<file path="src/rtl/offnariscv_pkg.sv">
// +----------------------------------------------------------------------------+
// | Module : offnariscv_pkg                                                    |
// | Brief  : Shared types and constants for the CSR execution unit.            |
// | Rev    : 1.0                                                               |
// +----------------------------------------------------------------------------+
`default_nettype none

package offnariscv_pkg;

  localparam int unsigned XLEN = 32;

  // Encoding follows funct3[1:0] of the Zicsr instructions.
  typedef enum logic [1:0] {
    CSR_RW = 2'b01,
    CSR_RS = 2'b10,
    CSR_RC = 2'b11
  } csr_op_e;

  typedef enum logic [1:0] {
    IDLE = 2'd0,
    EXEC = 2'd1,
    RESP = 2'd2
  } csr_exec_state_e;

  localparam logic [XLEN-1:0] EXC_ILLEGAL_INSN = XLEN'(2);

endpackage

`default_nettype wire

</file>
<file path="src/rtl/csr_exec_if.sv">
// +----------------------------------------------------------------------------+
// | Module : csr_rif_if / csr_wif_if                                           |
// | Brief  : CSR file read port (combinational) and write port.                |
// | Rev    : 1.0                                                               |
// +----------------------------------------------------------------------------+
`default_nettype none

interface csr_rif_if;
  import offnariscv_pkg::*;

  logic [11:0]     addr;
  logic [XLEN-1:0] rdata;
  logic            ro;
  logic            exception;

  modport req (output addr, input rdata, ro, exception);
  modport rsp (input addr, output rdata, ro, exception);
endinterface

interface csr_wif_if;
  import offnariscv_pkg::*;

  logic            valid;
  logic [11:0]     addr;
  logic [XLEN-1:0] data;

  modport req (output valid, addr, data);
  modport rsp (input valid, addr, data);
endinterface

`default_nettype wire

</file>
<file path="src/rtl/csr_alu.sv">
// +----------------------------------------------------------------------------+
// | Module : csr_alu                                                           |
// | Brief  : New CSR value from old value and operand (bitwise, no carries).   |
// | Rev    : 1.0                                                               |
// +----------------------------------------------------------------------------+
`default_nettype none

module csr_alu
  import offnariscv_pkg::*;
(
  input  csr_op_e         op_i,
  input  logic [XLEN-1:0] old_i,
  input  logic [XLEN-1:0] src_i,
  output logic [XLEN-1:0] new_o
);

  always_comb begin
    new_o = src_i;
    case (op_i)
      CSR_RS:  new_o = old_i | src_i;
      CSR_RC:  new_o = old_i & ~src_i;
      default: new_o = src_i;
    endcase
  end

endmodule

`default_nettype wire

</file>
<file path="src/rtl/csr_exec.sv">
// +----------------------------------------------------------------------------+
// | Module : csr_exec                                                          |
// | Brief  : Zicsr execution unit: IDLE -> EXEC (read/write) -> RESP.          |
// | Rev    : 1.0                                                               |
// +----------------------------------------------------------------------------+
`default_nettype none

module csr_exec
  import offnariscv_pkg::*;
(
  input  logic            clk,
  input  logic            rst_n,
  input  logic            in_valid,
  output logic            in_ready,
  input  csr_op_e         in_op,
  input  logic [11:0]     in_addr,
  input  logic [XLEN-1:0] in_src,
  input  logic            in_src_zero,
  input  logic [4:0]      in_rd,
  input  logic            flush,
  output logic            out_valid,
  input  logic            out_ready,
  output logic [XLEN-1:0] out_rdata,
  output logic [4:0]      out_rd,
  output logic            out_we,
  output logic            out_exc,
  output logic [XLEN-1:0] out_cause,
  csr_rif_if.req          csr_rif,
  csr_wif_if.req          csr_wif
);

  csr_exec_state_e state_q, state_d;
  csr_op_e         op_q, op_d;
  logic [11:0]     addr_q, addr_d;
  logic [XLEN-1:0] src_q, src_d;
  logic            src_zero_q, src_zero_d;
  logic [4:0]      rd_q, rd_d;
  logic [XLEN-1:0] rdata_q, rdata_d;
  logic [4:0]      res_rd_q, res_rd_d;
  logic            we_q, we_d;
  logic            exc_q, exc_d;
  logic [XLEN-1:0] cause_q, cause_d;

  logic            write_intent;
  logic            illegal;
  logic [XLEN-1:0] new_val;

  csr_alu u_alu (
    .op_i  (op_q),
    .old_i (csr_rif.rdata),
    .src_i (src_q),
    .new_o (new_val)
  );

  assign csr_rif.addr = addr_q;
  assign csr_wif.addr = addr_q;
  assign csr_wif.data = new_val;

  // A set/clear with a zero operand is a pure read, so it is legal on read-only CSRs.
  assign write_intent = (op_q == CSR_RW) || !src_zero_q;
  assign illegal      = (write_intent && csr_rif.ro) || csr_rif.exception;

  always_comb begin
    state_d       = state_q;
    op_d          = op_q;
    addr_d        = addr_q;
    src_d         = src_q;
    src_zero_d    = src_zero_q;
    rd_d          = rd_q;
    rdata_d       = rdata_q;
    res_rd_d      = res_rd_q;
    we_d          = we_q;
    exc_d         = exc_q;
    cause_d       = cause_q;
    in_ready      = 1'b0;
    out_valid     = 1'b0;
    csr_wif.valid = 1'b0;

    case (state_q)
      IDLE: begin
        in_ready = !flush;
        if (in_valid && !flush) begin
          op_d       = in_op;
          addr_d     = in_addr;
          src_d      = in_src;
          src_zero_d = in_src_zero;
          rd_d       = in_rd;
          state_d    = EXEC;
        end
      end
      EXEC: begin
        if (flush) begin
          state_d = IDLE;
        end else begin
          csr_wif.valid = write_intent && !illegal;
          rdata_d       = illegal ? '0 : csr_rif.rdata;
          res_rd_d      = rd_q;
          we_d          = !illegal && (rd_q != 5'd0);
          exc_d         = illegal;
          cause_d       = illegal ? EXC_ILLEGAL_INSN : '0;
          state_d       = RESP;
        end
      end
      RESP: begin
        out_valid = !flush;
        if (flush || out_ready) begin
          state_d = IDLE;
        end
      end
      default: state_d = IDLE;
    endcase
  end

  always_ff @(posedge clk or negedge rst_n) begin
    if (!rst_n) begin
      state_q    <= IDLE;
      op_q       <= CSR_RW;
      addr_q     <= '0;
      src_q      <= '0;
      src_zero_q <= 1'b0;
      rd_q       <= '0;
      rdata_q    <= '0;
      res_rd_q   <= '0;
      we_q       <= 1'b0;
      exc_q      <= 1'b0;
      cause_q    <= '0;
    end else begin
      state_q    <= state_d;
      op_q       <= op_d;
      addr_q     <= addr_d;
      src_q      <= src_d;
      src_zero_q <= src_zero_d;
      rd_q       <= rd_d;
      rdata_q    <= rdata_d;
      res_rd_q   <= res_rd_d;
      we_q       <= we_d;
      exc_q      <= exc_d;
      cause_q    <= cause_d;
    end
  end

  assign out_rdata = rdata_q;
  assign out_rd    = res_rd_q;
  assign out_we    = we_q;
  assign out_exc   = exc_q;
  assign out_cause = cause_q;

endmodule

`default_nettype wire

</file>
<file path="src/flat_wrapper.sv">
// flat-port wrapper written by rule: the top's interface ports become plain ports
module csr_exec_flat import offnariscv_pkg::*;
  (clk, rst_n, in_valid, in_ready, in_op, in_addr, in_src, in_src_zero, in_rd, flush, out_valid, out_ready, out_rdata, out_rd, out_we, out_exc, out_cause, csr_rif_addr, csr_rif_rdata, csr_rif_ro, csr_rif_exception, csr_wif_valid, csr_wif_addr, csr_wif_data);
  csr_rif_if csr_rif_i ();
  csr_wif_if csr_wif_i ();
  input  logic clk;
  input  logic rst_n;
  input  logic in_valid;
  output logic in_ready;
  input  csr_op_e in_op;
  input  logic [11:0] in_addr;
  input  logic [XLEN-1:0] in_src;
  input  logic in_src_zero;
  input  logic [4:0] in_rd;
  input  logic flush;
  output logic out_valid;
  input  logic out_ready;
  output logic [XLEN-1:0] out_rdata;
  output logic [4:0] out_rd;
  output logic out_we;
  output logic out_exc;
  output logic [XLEN-1:0] out_cause;
  output wire logic [$bits(csr_rif_i.addr)-1:0] csr_rif_addr;
  input wire logic [$bits(csr_rif_i.rdata)-1:0] csr_rif_rdata;
  input wire logic [$bits(csr_rif_i.ro)-1:0] csr_rif_ro;
  input wire logic [$bits(csr_rif_i.exception)-1:0] csr_rif_exception;
  output wire logic [$bits(csr_wif_i.valid)-1:0] csr_wif_valid;
  output wire logic [$bits(csr_wif_i.addr)-1:0] csr_wif_addr;
  output wire logic [$bits(csr_wif_i.data)-1:0] csr_wif_data;
  assign csr_rif_addr = csr_rif_i.addr;
  assign csr_rif_i.rdata = csr_rif_rdata;
  assign csr_rif_i.ro = csr_rif_ro;
  assign csr_rif_i.exception = csr_rif_exception;
  assign csr_wif_valid = csr_wif_i.valid;
  assign csr_wif_addr = csr_wif_i.addr;
  assign csr_wif_data = csr_wif_i.data;
  csr_exec u_core (.clk(clk), .rst_n(rst_n), .in_valid(in_valid), .in_ready(in_ready), .in_op(in_op), .in_addr(in_addr), .in_src(in_src), .in_src_zero(in_src_zero), .in_rd(in_rd), .flush(flush), .out_valid(out_valid), .out_ready(out_ready), .out_rdata(out_rdata), .out_rd(out_rd), .out_we(out_we), .out_exc(out_exc), .out_cause(out_cause), .csr_rif(csr_rif_i), .csr_wif(csr_wif_i));
endmodule
</file>
<file path="config.mk">
export PLATFORM = asap7
export DESIGN_NAME = csr_exec_flat
export DESIGN_NICKNAME = d
export VERILOG_FILES = /design/src/rtl/offnariscv_pkg.sv /design/src/rtl/csr_exec_if.sv /design/src/rtl/csr_alu.sv /design/src/rtl/csr_exec.sv /design/src/flat_wrapper.sv
export SDC_FILE = /design/constraint.sdc
export NUM_CORES = 1
export LEC_CHECK = 0
export ABC_AREA = 0
export BUFFER_PORTS_ARGS = -buffer_cell BUFx4_ASAP7_75t_R
export CAP_MARGIN = 20
export CORE_MARGIN = 1.2
export CORE_UTILIZATION = 25
export CORNER = TC
export DETAILED_ROUTE_END_ITERATION = 6
export HOLD_SLACK_MARGIN = 5.0
export PLACE_DENSITY_LB_ADDON = 0.2
export SYNTH_ARGS = -nofsm -noshare
export SYNTH_HDL_FRONTEND = slang
export SYNTH_SLANG_ARGS = --single-unit
</file>
<file path="constraint.sdc">
# times in ps, capacitances in fF
create_clock -name clk -period 275 [get_ports clk]
set_input_delay 55 -clock clk [delete_from_list [all_inputs] [get_ports clk]]
set_output_delay 55 -clock clk [all_outputs]
set_load 0.5 [all_outputs]
</file>
==> metrics.cfg <==
[critical_path]
endpoint_kind=primary output
path_max_fanout=17
crit_type=reg -> out
critPathArrivalTime_ps=251
cp.required_ps=220
start_kind=flip-flop

[outcome]
violations=setup timing
status=finished, violations left

[synthesis]
yosysMostFrequentCell=INVx1
synthTopCellsByArea=DFFASRHQNx1, AND5x1, BUFx2
async_flop_share=1.00
postSynthCellCount=582
syn_area_um2=77.1
ys_types=22
ys_seq_elements=93
synth_top_cell_area_share=0.458
synth_warnings=1
postSynthAreaPerCell_um2=0.132
synthTopCellsByCount=INVx1, DFFASRHQNx1, BUFx2
synth_seq_area_share=0.458
synth.largest_area_cell=DFFASRHQNx1
synth-main-ff-cell=DFFASRHQNx1

[timing]
drv_slew=0
setup_viol=33
period_share=1.11
fin_skew_ps=4.94
fmax_mhz=3270
max_slew_margin=0.661
worstMarginPinSlew_ps=108
fin_ws_ps=-30.5
finalSetupTns_ps=-947
rsz0062_at_grt=true
hold_violations=0
fin_crit_ps=306

[drt]
via_per_inst=6.67
routedWlPerCell_um=2.47
detail-route-antenna-nets=0
drtIter0Drc=89
dr.pass1.iters=2
drcViolationCount=0
routed_wl_um=2410
routed-via-count=6513

[cts]
cts.sinks=93
cts_root_buffer=BUFx4
clockBufferDepth=2
clk_pin_slew_ps=30
cts_made_buffers=9
clock_latency_ps=68
ctsHtreeMaxLevel=3
tritoncts=built

[floorplanning]
ios=221
die_h_um=20.0
die-area_um2=398
rows=64
fp.coreArea_um2=302
die_w_um=20.0
floorplan.initialDensity=0.255

[pwr]
power_mw=1.24
cellLeakagePower_nw=75.8
irDropWorstVdd_uv=2480
p_int_uw=831
switching_share=0.327
power.density_nw_per_um2=11900
comb_power_share=0.418
power_frac_clock=0.198
pwr-share-seq=0.384
p_sw_uw=404

[finish]
n_antenna_cell=0
nNetsFinal=934
drive_gt1_frac=0.360
fin_util=0.343
areaGrowthSynthToFinish_pct=34.7

[global_routing]
grt_overflow=0
grt_pass1_vias=6197
grt_max_degree=53
grt_util_all_layers=0.0720
grt_pass1_wl_um=3590

[placement]
dp_hpwl_um=1690
io_buffers=189
place.gp.congestion=0.527
dp_slack_ps=16.9

[min_path]
hp-class=in -> reg

[run]
maxCapViolCount=0

[per-stage QoR]
step | hold slack [ps] | instances | cell area [um2]
after floorplan | 28.3 | 704 | 82.4
after global routing | 10.5 | 976 | 104
after CTS | 11.4 | 977 | 104
after global placement | 56.3 | 946 | 99.8
final | 15.1 | 976 | 104
after detailed placement | 56.7 | 946 | 99.8
[per-layer routing]
metal	routed length (um)	GRT usage	vias up
M1	-	-	2353
M2	923	0.155	3579
M3	1120	0.141	435
M4	219	0.0256	146
M5	153	0.0302	0
M6	0	0	0
M7	0	0	-
[kinds of logic after synthesis]
group                  synth area share
AO/OA/AOI/OAI                     0.183
buffers and inverters             0.181
AND/OR/NAND/NOR                   0.177
other                           0.00114
flip-flops                        0.458
[worst max-delay path, cell delays in order (launching register included)]
cell	delay, ps
DFFASRHQNx1	72
INVx2	17
BUFx6f	27
AND3x1	27
AO21x1	20
BUFx4f	18
[repair_timing]
item / CTS / global route
endpoints found under the setup margin: 35 / 62
cloned: 3 / 0
gates resized for setup: 48 / 5
setup buffers: 11 / 0
hold buffers: 1 / 0
pin swaps: 17 / 3
endpoints found under the hold margin: 20 / 0
[cell type report]
type,instances,area (um2)
multi-input combinational,259,27.8
tap,128,3.73
tie,124,5.42
fill,1567,199
clock inverter,4,0.365
inverter,129,5.69
sequential,93,35.3
timing repair buffer,227,24.1
clock buffer,12,1.37
[flip-flops by register name, indices dropped and copies added, names as in the netlist]
signal	cells
u_core.out_rdata	32
u_core.src_q	32
u_core.csr_rif.addr	12
u_core.out_rd	5
u_core.rd_q	5
u_core.op_q	2
u_core.state_q	2
u_core.out_cause	1
u_core.out_we	1
u_core.src_zero_q	1
[power by group through the flow]
stage,combinational (mW),sequential [mW],clock [mW]
CTS,0.525,0.474,0.249
detailed placement,0.501,0.485,0
finish,0.516,0.474,0.245
global placement,0.500,0.485,0
global route,0.547,0.479,0.263
floorplan,0.277,0.478,0
[placed cells by master (no fill, tap or decap), types with 7 or more instances in the layout]
cell	netlist	layout
AND3x1	35	34
AND5x1	53	53
AO21x1	38	38
AO21x2	49	49
BUFx3	5	22
BUFx4	0	165
BUFx4f	3	35
BUFx6f	7	9
DFFASRHQNx1	93	93
INVx1	127	126
OA21x2	7	7
OAI22x1	33	33
OR4x1	39	39
TIEHIx1	1	93
TIELOx1	1	31
[worst paths after layout]
path	startpoint	endpoint	slack (ps)	depth (start not counted)
max in group asynchronous	rst_n	u_core.rd_q[0]	175	3
setup / recovery	u_core.op_q[1]	csr_wif_data[28]	-31	5
min in group asynchronous	rst_n	u_core.src_q[13]	15	2
hold / removal	out_ready	u_core.state_q[1]	15	3
hold reg to reg	u_core.out_rdata[28]	u_core.out_rdata[28]	55	1
setup reg to reg	u_core.state_q[0]	u_core.out_rdata[18]	10	6
No activity file was read; power rests on OpenSTA's default activity.
